===== src/rtl/tanh_pwl_pipe.sv =====
// Three-stage pipelined piecewise-linear tanh in signed fixed point, with
// valid/ready flow control and a saturating count of saturated outputs.
module tanh_pwl_pipe #(
    parameter int WIDTH      = 8,
    parameter int FRAC       = 5,
    parameter int APPROX_LSB = 2
) (
    input  logic             clk,
    input  logic             rst_n,
    input  logic             in_valid,
    output logic             in_ready,
    input  logic [WIDTH-1:0] in_data,
    input  logic             in_mode,
    output logic             out_valid,
    input  logic             out_ready,
    output logic [WIDTH-1:0] out_data,
    input  logic             clr_cnt,
    output logic [15:0]      sat_count
);

    localparam logic [WIDTH-1:0] ONE   = WIDTH'(1) << FRAC;
    localparam logic [WIDTH-1:0] HALF  = ONE >> 1;
    localparam logic [WIDTH-1:0] QUART = ONE >> 2;
    localparam logic [WIDTH-1:0] TWO   = ONE << 1;
    localparam logic [WIDTH-1:0] APPROX_MASK = ~((WIDTH'(1) << APPROX_LSB) - WIDTH'(1));

    logic             w_stall;
    logic             w_adv;
    logic             w_neg;
    logic [WIDTH-1:0] w_mag;
    logic [1:0]       w_seg;
    logic [WIDTH-1:0] w_y_raw;
    logic [WIDTH-1:0] w_y;

    logic             r_s1_valid;
    logic             r_s1_neg;
    logic [WIDTH-1:0] r_s1_mag;
    logic [1:0]       r_s1_seg;
    logic             r_s1_mode;

    logic             r_s2_valid;
    logic             r_s2_neg;
    logic [WIDTH-1:0] r_s2_y;
    logic             r_s2_sat;

    logic             r_out_valid;
    logic [WIDTH-1:0] r_out_data;
    logic             r_s3_sat;
    logic [15:0]      r_sat_count;

    assign w_stall   = r_out_valid & ~out_ready;
    assign w_adv     = ~w_stall;
    assign in_ready  = w_adv;
    assign out_valid = r_out_valid;
    assign out_data  = r_out_data;
    assign sat_count = r_sat_count;

    // Unsigned magnitude: the most negative input maps to 2^(WIDTH-1), which
    // always lands in the saturated segment because FRAC <= WIDTH-3.
    assign w_neg = in_data[WIDTH-1];
    assign w_mag = w_neg ? (~in_data + WIDTH'(1)) : in_data;

    always_comb begin
        w_seg = 2'd3;
        if (w_mag < HALF)
            w_seg = 2'd0;
        else if (w_mag < ONE)
            w_seg = 2'd1;
        else if (w_mag < TWO)
            w_seg = 2'd2;
    end

    always_comb begin
        w_y_raw = ONE - WIDTH'(1);
        case (r_s1_seg)
            2'd0:    w_y_raw = r_s1_mag;
            2'd1:    w_y_raw = (r_s1_mag >> 1) + QUART;
            2'd2:    w_y_raw = (r_s1_mag >> 2) + HALF;
            default: w_y_raw = ONE - WIDTH'(1);
        endcase
        w_y = r_s1_mode ? (w_y_raw & APPROX_MASK) : w_y_raw;
    end

    always_ff @(posedge clk or negedge rst_n) begin
        if (!rst_n) begin
            r_s1_valid <= 1'b0;
            r_s1_neg   <= 1'b0;
            r_s1_mag   <= '0;
            r_s1_seg   <= 2'd0;
            r_s1_mode  <= 1'b0;
        end else if (w_adv) begin
            r_s1_valid <= in_valid;
            r_s1_neg   <= w_neg;
            r_s1_mag   <= w_mag;
            r_s1_seg   <= w_seg;
            r_s1_mode  <= in_mode;
        end
    end

    always_ff @(posedge clk or negedge rst_n) begin
        if (!rst_n) begin
            r_s2_valid <= 1'b0;
            r_s2_neg   <= 1'b0;
            r_s2_y     <= '0;
            r_s2_sat   <= 1'b0;
        end else if (w_adv) begin
            r_s2_valid <= r_s1_valid;
            r_s2_neg   <= r_s1_neg;
            r_s2_y     <= w_y;
            r_s2_sat   <= (r_s1_seg == 2'd3);
        end
    end

    always_ff @(posedge clk or negedge rst_n) begin
        if (!rst_n) begin
            r_out_valid <= 1'b0;
            r_out_data  <= '0;
            r_s3_sat    <= 1'b0;
        end else if (w_adv) begin
            r_out_valid <= r_s2_valid;
            r_out_data  <= r_s2_neg ? (-r_s2_y) : r_s2_y;
            r_s3_sat    <= r_s2_sat;
        end
    end

    // Clear wins over a same-cycle increment; the count sticks at all-ones.
    always_ff @(posedge clk or negedge rst_n) begin
        if (!rst_n)
            r_sat_count <= 16'd0;
        else if (clr_cnt)
            r_sat_count <= 16'd0;
        else if (r_out_valid && out_ready && r_s3_sat && (r_sat_count != 16'hFFFF))
            r_sat_count <= r_sat_count + 16'd1;
    end

endmodule


===== config.mk =====
export PLATFORM = asap7
export DESIGN_NAME = tanh_pwl_pipe
export DESIGN_NICKNAME = d
export VERILOG_FILES = /design/src/rtl/tanh_pwl_pipe.sv
export SDC_FILE = /design/constraint.sdc
export NUM_CORES = 1
export LEC_CHECK = 0
export ABC_AREA = 1
export ABC_CLOCK_PERIOD_IN_PS = 197
export BUFFER_PORTS_ARGS = -buffer_cell BUFx2_ASAP7_75t_R
export CAP_MARGIN = 20
export CORE_ASPECT_RATIO = 1.1
export CORE_MARGIN = 1
export CORE_UTILIZATION = 53
export CORNER = BC
export DETAILED_ROUTE_END_ITERATION = 10
export PLACE_DENSITY = 0.9
export SETUP_SLACK_MARGIN = 5.0
export SKIP_CTS_REPAIR_TIMING = 1
export SLEW_MARGIN = 15
export SYNTH_ARGS = -nofsm -noshare
export SYNTH_HDL_FRONTEND = slang
export SYNTH_SLANG_ARGS = --single-unit

===== constraint.sdc =====
# times in ps, capacitances in fF
create_clock -name clk -period 197 [get_ports clk]
set_clock_uncertainty 10 [all_clocks]
set_input_delay 19.7 -clock clk [delete_from_list [all_inputs] [get_ports clk]]
set_output_delay 19.7 -clock clk [all_outputs]
set_load 5 [all_outputs]

---- Word level (Yosys, flattened, before mapping) ----
Index checks and enable logic that the tools add are counted.
word-level totals
  register bits ........................... 50
  latch bits .............................. 0
  RAM bits ................................ 0
  bits in read-only memories .............. 0
  input port bits ......................... 14
  output and inout port bits .............. 26
  logic and storage cells ................. 43
  memories kept ........................... 0
cells by class
  $add $sub $neg .......................... 5
  $mul .................................... 0
  div/mod/pow operators ................... 0
  order comparisons ....................... 3
  eq/ne operators ......................... 4
  shift operators ......................... 0
  muxes and demuxes ....................... 9
  bitwise operators ....................... 4
  reductions and logical operators ........ 5
operator list
  kind                                                                   count
  16-bit two-way mux                                                     2
  8-bit one-hot mux with 3 select lines                                  1
  16-bit by 1-bit adder with 16-bit output (second input constant)       1
  8-bit two-way mux                                                      2
  16-bit != test (second input constant)                                 1
  7-bit by 4-bit adder with 8-bit output (second input constant)         1
  8-bit by 1-bit adder with 8-bit output (second input constant)         1
  8-bit by 5-bit < comparator with 1-bit output (second input constant)  1
  8-bit by 6-bit < comparator with 1-bit output (second input constant)  1
  8-bit by 7-bit < comparator with 1-bit output (second input constant)  1
  8-bit negation                                                         1
  8-bit NOT                                                              1
  6-bit by 5-bit adder with 7-bit output (second input constant)         1
  2-bit two-way mux                                                      3
  2-bit == test (second input constant)                                  2
  1-bit logical AND                                                      3
  2-bit by 1-bit == test with 1-bit output (second input constant)       1
  2-bit logical NOT                                                      1
  1-bit NOT                                                              2
  2-bit nonzero test                                                     1
  1-bit bitwise AND                                                      1
  1-bit two-way mux                                                      1

---- Depth between registers and ports, before layout ----
Gate-level depths: netlist of the first run.
  depth after elaboration ................. 7
  depth in mapped cells ................... 8
  depth with buffers taken out ............ 8

---- Worst setup path before layout of the first run ----
OpenSTA, ideal clock, no wires.
  path kind ............................... register to register
  start point ............................. register r_sat_count[0] (netlist: sat_count[0])
  end point ............................... register r_sat_count[9] (netlist: sat_count[9])
  library setup time ...................... 14.9 ps
  data arrival time ....................... 188.4 ps
  data required time ...................... 172.1 ps
  setup slack ............................. -16.3 ps
  stages on the path, launching flop included .. 9
  path buffers ............................ 0
  clock period less this slack ............ 213.3 ps
  path through ............................ DFFASRHQNx1 -> NOR2x2 -> NAND2x2 -> NOR2x2 -> AOI21x1 -> INVx4 -> NOR2x2 -> NOR2x2 -> NOR2x2
on the way
  word-level cells in the longest chain between the ends .. 3
  elaborated cells between the ends (all ways) .. 6
  classes of those cells .................. add/sub: 1; eq/ne: 1; mux: 2; reduce/logical: 2
RTL lines
  element                                                                     RTL line  RTL
  from (decl)                                                                 49        logic [15:0] r_sat_count;
  from (signal assigned)                                                      133       r_sat_count <= r_sat_count + 16'd1;
  16-bit by 1-bit adder with 16-bit output or 16-bit != test (tied branches)  133, 132
  16-bit two-way mux or 1-bit logical AND (tied branches)                     132       else if (r_out_valid && out_ready && r_s3_sat && (r_sat_count != 16'hFFFF))
  16-bit two-way mux or 2-bit nonzero test (tied branches)                    --
Parallel ways exist; a longest one is shown, timed or not. The select of a mux whose other input is x is not followed.
A chain may end at the register's enable or synchronous reset.

---- Final worst setup path of the first run ----
  start point ............................. register r_sat_count[6] (netlist: sat_count[6])
  end point ............................... register r_sat_count[4] (netlist: sat_count[4])
on the way
  word-level cells in the longest chain between the ends .. 3
RTL lines
  element                              RTL line
  16-bit != test                       132
  1-bit logical AND                    132
  2-bit nonzero test (no source line)  --
Every way passes these cells.

==> impl_results.md, run 1 <==
- Total chip power: 1.52 mW
- CTS Buf Count: 5
- Slew HR: 0.722
- HP Start: in_data[4]
- Final #Nets: roughly 490
- Post-Synthesis Cell Area: about 46 sq um
- Worst vdd ir: 9760 uV
- Critical Path AT: 217 ps
- Final core area utilization: 0.700
- Setup TNS after final layout: -0.777 ps
- Worst-margin pin slew: around 89 ps
- Core area: 83.2 sq um
- Synth Instances: roughly 330
- Critical Path Fanout Max: 7
- Antenna fix cells: 0
- Power density over the cells: approximately 26,000 mW/mm^2
- Routed M2 length: ~280 um
- Ys Warns: 1
- Largest family of logic cells by synthesized area: simple AND/OR/NAND/NOR gates
- Largest net degree at the start of global routing: 32
- Final WS setup: -0.552 ps
- # fillers: between 300 and 400
- Maximum clock path buffer count: 2
- Routed M3 length: 417 um
- RSZ-0062 raised after global routing: true
- Post-synth ARST share: 1.00
- Hold Path End: r_s1_mag[5]
- XOR/XNOR Fraction of Synth Area: 0.0455
- Period utilization: 1.00
- Reg2Reg Depth: 8
- Number of global-route vias before repair: 2,862
- Hpwl dp: a little under 600 um
- Post-route DRC: 0
- Critical Path Start Type: flip-flop
- 1st-pass router iterations: 2
- CP top delay family: simple AND/OR/NAND/NOR gates
- Status: finished, violations left
- Max Cap Violations: 0
- Clock transition at path regs: roughly 37 ps
- Clock latency on the worst-skew pair: between 40 and 50 ps
- M4 Wirelength: a little over 80 um
- I/O pin cnt: 40
- Area grow syn2layout: 27.2%
- Final ANT Viol Nets: 0
- Synth Register Bits: 50
- Seq/Total Area, Yosys: 0.414
- CTS root buffer: BUFx2
- Hold WC Path Type: in -> reg
- R2R Setup Slk: -0.6 ps
- Wire per inst: ~1.5 um
- Post-place setup slack: 4.07 ps
- DR vias: roughly 3,300
- Tmin final: approximately 200 ps
- Routed wire length: around 810 um
- First-pass GRT wire length: 1.25 mm
- Syn Area/Cell: 0.138 sq um
- CTS tree: built
- Failing checks: negative setup slack
- Min-Delay Path Depth: 5
- Synthesized-area fraction occupied by adder cells: 0
- Critical Path Max Stage Delay: 50 ps
- Initial DRC Count: 46
- Worst r2r src: sat_count[6]
- Die area: roughly 130 sq um
- Slew Viols, Final: 0
- Grt ovf: 0
- I/O Buffers: 39
- Main synth FF type: DFFASRHQNx1
- CP Buf/Inv Count: 2
- Worst-path cell chain: NOR2x1, NAND2x1, NOR2x2, AOI21x1, BUFx6f, BUFx3, AOI21x1, NOR2x1
- Final hold vios: 0
- Final-report setup violation count: 3
- TritonCTS Sinks: 50
- Die height: 11.7 um
- Worst Path Required: 216 ps
- Reg-to-Reg End: sat_count[4]
- Simple-gate portion of the synthesized area: 0.251
- Leak pwr: 29.6 nW
- Post-Layout Cell Count: 550
- Num rows: 35
- Vias/cell: 5.99
- H-tree levels: 2
- Post-synthesis compound-gate area fraction: 0.219
- Global Route Usage Sum: 0.0732
- GPL Wtd Cong: around 0.55
- Worst Setup SP: sat_count[6]
- Share of cells above drive strength 1: 0.327
- Crit Path Class: reg -> reg
- Initial Util: 0.551
- CP max-delay cell: DFFASRHQNx1
- DP Cell Count: a little over 500
- Chip Width: roughly 11 um
- Max Clock Freq: approximately 5000 MHz
- Post-synth cell types: 32
- Worst Setup End Kind: flip-flop
## cell type report
cell class / instances / area (sq um) / share of cell area
inverter: 53 / 2.45 / 0.0421
timing repair buffer: 99 / 8.30 / 0.142
clock buffer: 5 / 0.365 / 0.00626
tap: 70 / 2.04 / 0.0350
multi-input combinational: 220 / 23.7 / 0.406
sequential: 50 / 19.0 / 0.325
tie: 50 / 2.19 / 0.0375
clock inverter: 3 / 0.292 / 0.00501
## per-stage QoR
stage                     hold slack, ps  cell area [sq um]
after global placement              24.6               54.4
after global routing                1.27               58.2
after detailed placement            24.9               54.4
after floorplan                    -7.20               48.1
final                               1.28               58.2
after CTS                          -26.0               55.0
## synthesized netlist by cell type, drive strengths merged, types with 2 or more instances
library cell,instances,area (sq um)
AO21,31,2.71
AOI22,4,0.583
XNOR2,2,0.321
OAI21,15,1.75
OR2,3,0.262
NAND3,9,1.44
NOR3,2,0.452
OA21,10,1.02
INV,53,2.39
BUF,9,0.802
OAI22,2,0.292
DFFASRHQN,50,19.0
AOI21,22,2.57
XOR2,11,1.76
NOR2,55,5.16
AOI221,2,0.408
AND2,8,0.700
AND3,2,0.175
OA22,2,0.292
NAND2,35,3.12
## report_power, final
part / total, mW / leakage [nW] / switching (mW) / internal (mW)
Clock: 0.185 / 0.446 / 0.136 / 0.0485
Sequential: 0.560 / 5.62 / 0.0972 / 0.463
Combinational: 0.776 / 23.6 / 0.425 / 0.351
## sequential cells by signal, indices dropped and copies added (netlist names)
name	flops
r_s3_sat	1
out_valid	1
r_s1_neg	1
r_s1_valid	1
r_s2_sat	1
r_s1_mode	1
r_s2_neg	1
sat_count	16
r_s1_mag	8
r_s1_seg	2
out_data	8
r_s2_y	8
r_s2_valid	1
## how the worst max path moves through the flow
stage                        end  slack (ps)  depth (start not counted)
floorplan           sat_count[9]         -13                          8
detailed placement  sat_count[5]           4                          8
finish              sat_count[4]        -0.6                          8
global placement    sat_count[5]           9                          8
CTS                     in_ready         -15                          4
global route        sat_count[7]          -5                          8
## layer usage
layer  GRT usage  vias up  share of wire
M5        0.0250        0          0.037
M1             -     1300              -
M4        0.0164       30           0.10
M2         0.161     1765           0.34
M3         0.154      202           0.52
M7             0        -              0
M6             0        0              0
## cells in the final DEF (no fill, tap or decap), drive strengths merged, types with 3 or more instances in the layout
cell type	instances
AOI21	22
XOR2	11
AND2	8
OR2	3
NAND2	35
BUF	104
INV	56
OA21	10
OAI21	15
DFFASRHQN	50
TIEHI	50
AOI22	4
AO21	31
NOR2	55
NAND3	9
## logic make-up (layout without fill, tap and decap cells)
family / after synthesis / after routing
compound gates: 91 / 91
xor+xnor: 13 / 13
buf+inv: 62 / 160
flops: 50 / 50
other cells: 1 / 50
simple gates: 116 / 116
## worst register-to-register path, stage by stage, from the launching register on
cell	delay, ps
DFFASRHQNx1	50
NOR2x1	15
NAND2x1	19
NOR2x2	12
AOI21x1	23
BUFx6f	23
BUFx3	15
AOI21x1	7
NOR2x1	8
Note: power is estimated with default switching activity, not from simulation.
==> run 2: changes to the inputs <==
--- a/config.mk
+++ b/config.mk
@@ -13,9 +13,10 @@
 export CORE_MARGIN = 1
 export CORE_UTILIZATION = 53
 export CORNER = BC
+export CTS_CLUSTER_DIAMETER = 10
 export DETAILED_ROUTE_END_ITERATION = 10
 export PLACE_DENSITY = 0.9
-export SETUP_SLACK_MARGIN = 5.0
+export SETUP_SLACK_MARGIN = 2.0
 export SKIP_CTS_REPAIR_TIMING = 1
 export SLEW_MARGIN = 15
 export SYNTH_ARGS = -nofsm -noshare
==> run 2 against run 1 <==
The run ends with negative hold slack unresolved. Combinational power down 0.6%. First-iteration DRC count up 33%. Utilization fell by 0.21 points. Sequential power barely moved. Critical path type unchanged. Largest cell class unchanged. Largest power group unchanged. Highest routed layer unchanged.
==> impl_results.md, run 2 (same netlist as run 1, synthesis figures left out) <==
- Number of global-route vias before repair: 2,819 (-1.5%)
- Max Cap Violations: 0 (unchanged)
- Final #Nets: 489 (-0.81%)
- RSZ-0062 raised after global routing: true
- First-pass GRT wire length: 1.25 mm (+0.16%)
- Grt ovf: 0 (unchanged)
- Final WS setup: 2.83 ps (+3.38 ps)
- Post-Layout Cell Count: 546 (-0.73%)
- Max Clock Freq: 5150 MHz (+1.7%)
- Chip Width: 10.9 um (unchanged)
- Slew Viols, Final: 0 (unchanged)
- I/O pin cnt: 40 (unchanged)
- Num rows: 35 (unchanged)
- Maximum clock path buffer count: 2 (unchanged)
- CP Buf/Inv Count: 1 (-1)
- Crit Path Class: reg -> reg
- Worst vdd ir: 8340 uV (-15%)
- Power density over the cells: 26,400 mW/mm^2 (+1.3%)
- CTS Buf Count: 5 (unchanged)
- Clock share of power: 0.134 (+0.013)
- Psw: 649 uW (-1.4%)
- Most common cell after layout, fill and taps aside: BUFx2
- Clock latency on the worst-skew pair: 43 ps (about the same)
- Final ANT Viol Nets: 0 (unchanged)
- Worst r2r src: sat_count[5]
- Leak pwr: 29.5 nW (-0.50%)
- Final hold vios: 8 (+8)
- Setup TNS after final layout: 0 ps (+0.777 ps)
- Core area: 83.2 sq um (unchanged)
- Die area: 128 sq um (unchanged)
- Critical Path Max Stage Delay: 50 ps (about the same)
- Comb pwr share: 0.502 (-0.008)
- Slew HR: 0.729 (+0.00700)
- 1st-pass router iterations: 4 (+2)
- Design internal power: 886 uW (+2.8%)
- Reg2Reg Depth: 8 (unchanged)
- CP max-delay cell: DFFASRHQNx1
- Routed wire length: 803 um (-0.25%)
- Critical Path Fanout Max: 12 (+5)
- Period utilization: 0.986 (-0.0171)
- R2R Setup Slk: 3 ps (+3 ps)
- Wire per inst: 1.47 um (+0.48%)
- I/O Buffers: 39 (unchanged)
- Antenna fix cells: 0 (unchanged)
- Largest net degree at the start of global routing: 51 (+59%)
- Worst-margin pin slew: 86.8 ps (-2.24 ps)
- Hpwl dp: 581 um (-1.1%)
- TritonCTS Sinks: 50 (unchanged)
- Sw frac: 0.423 (-0.0101)
- Critical Path AT: 223 ps (+6 ps)
- Initial Util: 0.551 (unchanged)
- Post-place setup slack: 10.0 ps (+5.98 ps)
- Tmin final: 194 ps (-3.38 ps)
- Status: finished, violations left
- Failing checks: negative hold slack
- Critical Path Start Type: flip-flop
- CTS tree: built
- Area grow syn2layout: 26.8%
- Vias/cell: 5.92 (-1.2%)
- Post-route DRC: 0 (unchanged)
- Final core area utilization: 0.698 (-0.00210)
- Global Route Usage Sum: 0.0734 (+0.000229)
- Hold slack: -4.76 ps (-6.03 ps)
- Worst Setup End Kind: flip-flop
- Share of cells above drive strength 1: 0.326 (-0.00145)
- Worst Path Required: 226 ps (+10 ps)
- CTS root buffer: BUFx2
- Clock transition at path regs: 34 ps (-3 ps)
- Most frequent cells in the layout: 64 x BUFx2, 50 x DFFASRHQNx1, 50 x TIEHIx1, 48 x INVx1, 48 x NOR2x1
- H-tree levels: 2 (unchanged)
- DR vias: 3,233 (-1.9%)
- Max reg flops: 16 (unchanged)
- Reg-to-Reg End: sat_count[14]
- Total chip power: 1.54 mW (+0.98%)
- Die height: 11.7 um (unchanged)
- CP top delay family: simple AND/OR/NAND/NOR gates
- DP Cell Count: 501 (-0.99%)
- GPL Wtd Cong: 0.562 (+1.5%)
- Sequential share of power: 0.365 (-0.003)
- Final-report setup violation count: 0 (-3)
- Worst-path cell chain: NOR2x1, NAND2x1, NOR2x2, AOI21x1, BUFx6f, NOR2x2, NAND2x1, OAI21x1
- Initial DRC Count: 61 (+33%)
- Hold WC Path Type: in -> async
run 2: metal layers:
| layer | global-route usage | vias up | wire length (um) |
|---|---|---|---|
| M5 | 0.0244 | 0 | 25 |
| M6 | 0 | 0 | 0 |
| M2 | 0.155 | 1733 | 279 |
| M7 | 0 | - | 0 |
| M1 | - | 1293 | - |
| M3 | 0.161 | 177 | 428 |
| M4 | 0.0173 | 30 | 69 |
run 2: area by class of cell:
type	count	area (sq um)
tap	70	2.04
sequential	50	19.0
inverter	53	2.43
clock buffer	6	0.598
timing repair buffer	95	7.90
multi-input combinational	220	23.8
clock inverter	2	0.175
tie	50	2.19
fill	408	25.1
run 2: per-stage QoR:
stage               hold WS [ps]  cell area [sq um]
CTS                        -24.7               54.8
global route               -4.13               58.1
floorplan                  -7.20               48.0
finish                     -4.76               58.1
global placement            24.5               54.0
detailed placement          24.7               54.0
run 2: tightest hold or removal path: stages:
cell	delay, ps
BUFx2	10
BUFx2	11
BUFx2	12
BUFx6f	19
run 2: worst max-delay path by stage:
stage,endpoint,startpoint,depth (start not counted),slack [ps]
final,sat_count[14],sat_count[5],8,3
after global routing,sat_count[14],sat_count[5],8,-3
after CTS,in_ready,out_valid,4,-13
after detailed placement,sat_count[9],sat_count[13],9,10
after global placement,sat_count[9],sat_count[13],9,12
after floorplan,sat_count[9],sat_count[0],8,-13
run 2: power by group through the flow:
stage / clock network [mW] / logic [mW] / registers [mW]
after global routing: 0.214 / 0.805 / 0.567
after floorplan: 0 / 0.579 / 0.569
final: 0.205 / 0.771 / 0.560
after detailed placement: 0 / 0.717 / 0.570
after CTS: 0.206 / 0.718 / 0.559
after global placement: 0 / 0.707 / 0.567
==> run 3: changes to the inputs <==
--- a/config.mk
+++ b/config.mk
@@ -9,13 +9,16 @@
 export ABC_CLOCK_PERIOD_IN_PS = 197
 export BUFFER_PORTS_ARGS = -buffer_cell BUFx2_ASAP7_75t_R
 export CAP_MARGIN = 20
+export CELL_PAD_IN_SITES_DETAIL_PLACEMENT = 0
+export CELL_PAD_IN_SITES_GLOBAL_PLACEMENT = 1
 export CORE_ASPECT_RATIO = 1.1
-export CORE_MARGIN = 1
-export CORE_UTILIZATION = 53
+export CORE_MARGIN = 0.75
+export CORE_UTILIZATION = 43
 export CORNER = BC
 export CTS_CLUSTER_DIAMETER = 10
 export DETAILED_ROUTE_END_ITERATION = 10
 export PLACE_DENSITY = 0.9
+export RECOVER_POWER = 25
 export SETUP_SLACK_MARGIN = 2.0
 export SKIP_CTS_REPAIR_TIMING = 1
 export SLEW_MARGIN = 15
==> run 3 against run 2 <==
The run now ends clean. Critical endpoint is now in_ready. Critical path type is now reg -> out. Non-clock buffer count is 2 lower. Largest power group unchanged. First-iteration DRC count increased by 1.6%. Clock-buffer cell count unchanged. Cell area fell by 0.13%. Hold slack improved by 6.7 ps. Worst setup slack improved by 1.4 ps. Via count down 0.62%.
==> impl_results.md, run 3 (same netlist as run 1, synthesis figures left out) <==
- Die area: 140 sq um (+9.5%)
- CTS tree: built
- Most frequent cells in the layout: 67 x BUFx2, 50 x DFFASRHQNx1, 50 x TIEHIx1, 49 x INVx1, 49 x NOR2x1
- Routed wire length: 803 um (unchanged)
- CP Buf/Inv Count: 3 (+2)
- Maximum clock path buffer count: 2 (unchanged)
- Num rows: 39 (+11%)
- Die height: 12.3 um (+4.9%)
- Area grow syn2layout: 26.6%
- Tmin final: 193 ps (-1.39 ps)
- CTS root buffer: BUFx2
- Initial Util: 0.443 (-0.108)
- Initial DRC Count: 62 (+1.6%)
- Status: finished clean
- Post-route DRC: 0 (unchanged)
- Clock transition at path regs: 32 ps (about the same)
- Global Route Usage Sum: 0.0707 (-0.00276)
- Vias/cell: 5.82 (-1.7%)
- Core area: 103 sq um (+24%)
- Max Cap Violations: 0 (unchanged)
- DR vias: 3,213 (-0.62%)
- Total chip power: 1.51 mW (-1.8%)
- Post-place setup slack: 7.37 ps (-2.68 ps)
- Crit Path Class: reg -> out
- TritonCTS Sinks: 50 (unchanged)
- Hold WC Path Type: in -> reg
- Power density over the cells: 26,000 mW/mm^2 (-1.7%)
- Most common cell after layout, fill and taps aside: BUFx2
- Worst Path Required: 167 ps (-59 ps)
- 1st-pass router iterations: 4 (unchanged)
- Final core area utilization: 0.560 (-0.138)
- Max reg flops: 16 (unchanged)
- Number of global-route vias before repair: 2,918 (+3.5%)
- Worst-path cell chain: INVx2, NAND2x2, BUFx12f, BUFx12f
- H-tree levels: 2 (unchanged)
- Routed M2 length: 309 um (+11%)
- M4 Wirelength: 49 um (-29%)
- Crit path top cell by count: BUFx12f
- Antenna fix cells: 0 (unchanged)
- Hpwl dp: 595 um (+2.4%)
- Period utilization: 0.979 (-0.00704)
- Worst vdd ir: 9110 uV (+9.2%)
- I/O Buffers: 39 (unchanged)
- Critical Path Fanout Max: 20 (+8)
- Worst Setup SP: out_valid
- Max Clock Freq: 5190 MHz (+0.72%)
- Critical Path Max Stage Delay: 50 ps (about the same)
- CTS Buf Count: 5 (unchanged)
- Final #Nets: 487 (-0.41%)
- Final hold vios: 0 (-8)
- Share of cells above drive strength 1: 0.321 (-0.00496)
- Grt ovf: 0 (unchanged)
- HP Start: in_data[4]
- Critical Path Start Type: flip-flop
- I/O pin cnt: 40 (unchanged)
- Critical Path AT: 163 ps (-60 ps)
- RSZ-0062 raised after global routing: true
- Routed M3 length: 417 um (-2.6%)
- Slew Viols, Final: 0 (unchanged)
- Wire per inst: 1.45 um (-1.1%)
- Slew HR: 0.737 (+0.00801)
- Worst r2r src: sat_count[0]
- Final-report setup violation count: 0 (unchanged)
- Leak pwr: 29.1 nW (-1.2%)
- CP max-delay cell: DFFASRHQNx1
- GPL Wtd Cong: 0.570 (+1.4%)
- Final WS setup: 4.21 ps (+1.39 ps)
- Final ANT Viol Nets: 0 (unchanged)
- Clock latency on the worst-skew pair: 43 ps (about the same)
- Worst-margin pin slew: 84.2 ps (-2.56 ps)
- Worst Setup End Kind: output pin
- Largest net degree at the start of global routing: 41 (-20%)
- First-pass GRT wire length: 1.29 mm (+2.8%)
- CP top delay family: flip-flops
- Chip Width: 11.3 um (+4.4%)
-- run 3: cell types whose count changed in the layout (fill, tap and decap cells not counted), moves of 2 or more --
cell,delta
BUFx12f,+2
BUFx2,+3
BUFx3,-2
BUFx6f,-2
-- run 3: area by class of cell --
cell class | instances | area (sq um)
well taps | 78 | 2.27
fillers | 569 | 45.5
clock inverters | 2 | 0.160
clock buffers | 6 | 0.437
multi-input cells | 220 | 23.8
tie cells | 50 | 2.19
flip-flops and latches | 50 | 19.0
repair buffers | 93 | 7.79
inverters | 53 | 2.42
-- run 3: worst reg2reg max path, stage by stage, from the launching register on --
cell and delay (ps):
DFFASRHQNx1 53, NOR2x2 15, NAND2x2 16, NOR2x2 11
AOI21x1 22, BUFx6f 21, BUFx3 15, AOI21x1 8
NOR3x1 9
-- run 3: final timing paths --
kind | slack [ps] | cells after the start | endpoint
worst min-delay path | 2 | 5 | r_s1_seg[0]
worst max-delay path | 4 | 4 | in_ready
max in group asynchronous | 130 | 5 | r_s1_mag[1]
worst min register to register | 30 | 1 | out_valid
worst max register to register | 4 | 8 | sat_count[8]
min in group asynchronous | 21 | 5 | sat_count[8]
-- run 3: layer usage --
layer,part of all wire,global-route usage,up-vias
M3,0.52,0.144,144
M2,0.38,0.164,1750
M6,0,0,0
M4,0.061,0.0135,31
M5,0.034,0.0240,0
M7,0,0,-
M1,-,-,1288
-- run 3: per-stage QoR --
step	hold WS [ps]	cells	area [sq um]	TNS, ps
6_report	1.95	552	58.0	0
4_1_cts	-24.8	522	55.3	-25.1
5_1_grt	0.766	552	58.0	-6.23
3_5_place_dp	24.7	514	54.7	0
2_1_floorplan	-7.20	382	48.0	-121
3_3_place_gp	24.4	514	54.7	0
-- run 3: power breakdown --
part	internal (mW)	switching, mW	total (mW)
clock	0.0478	0.125	0.173
sequential	0.463	0.0922	0.555
combinational	0.350	0.430	0.780
total	0.861	0.647	1.51
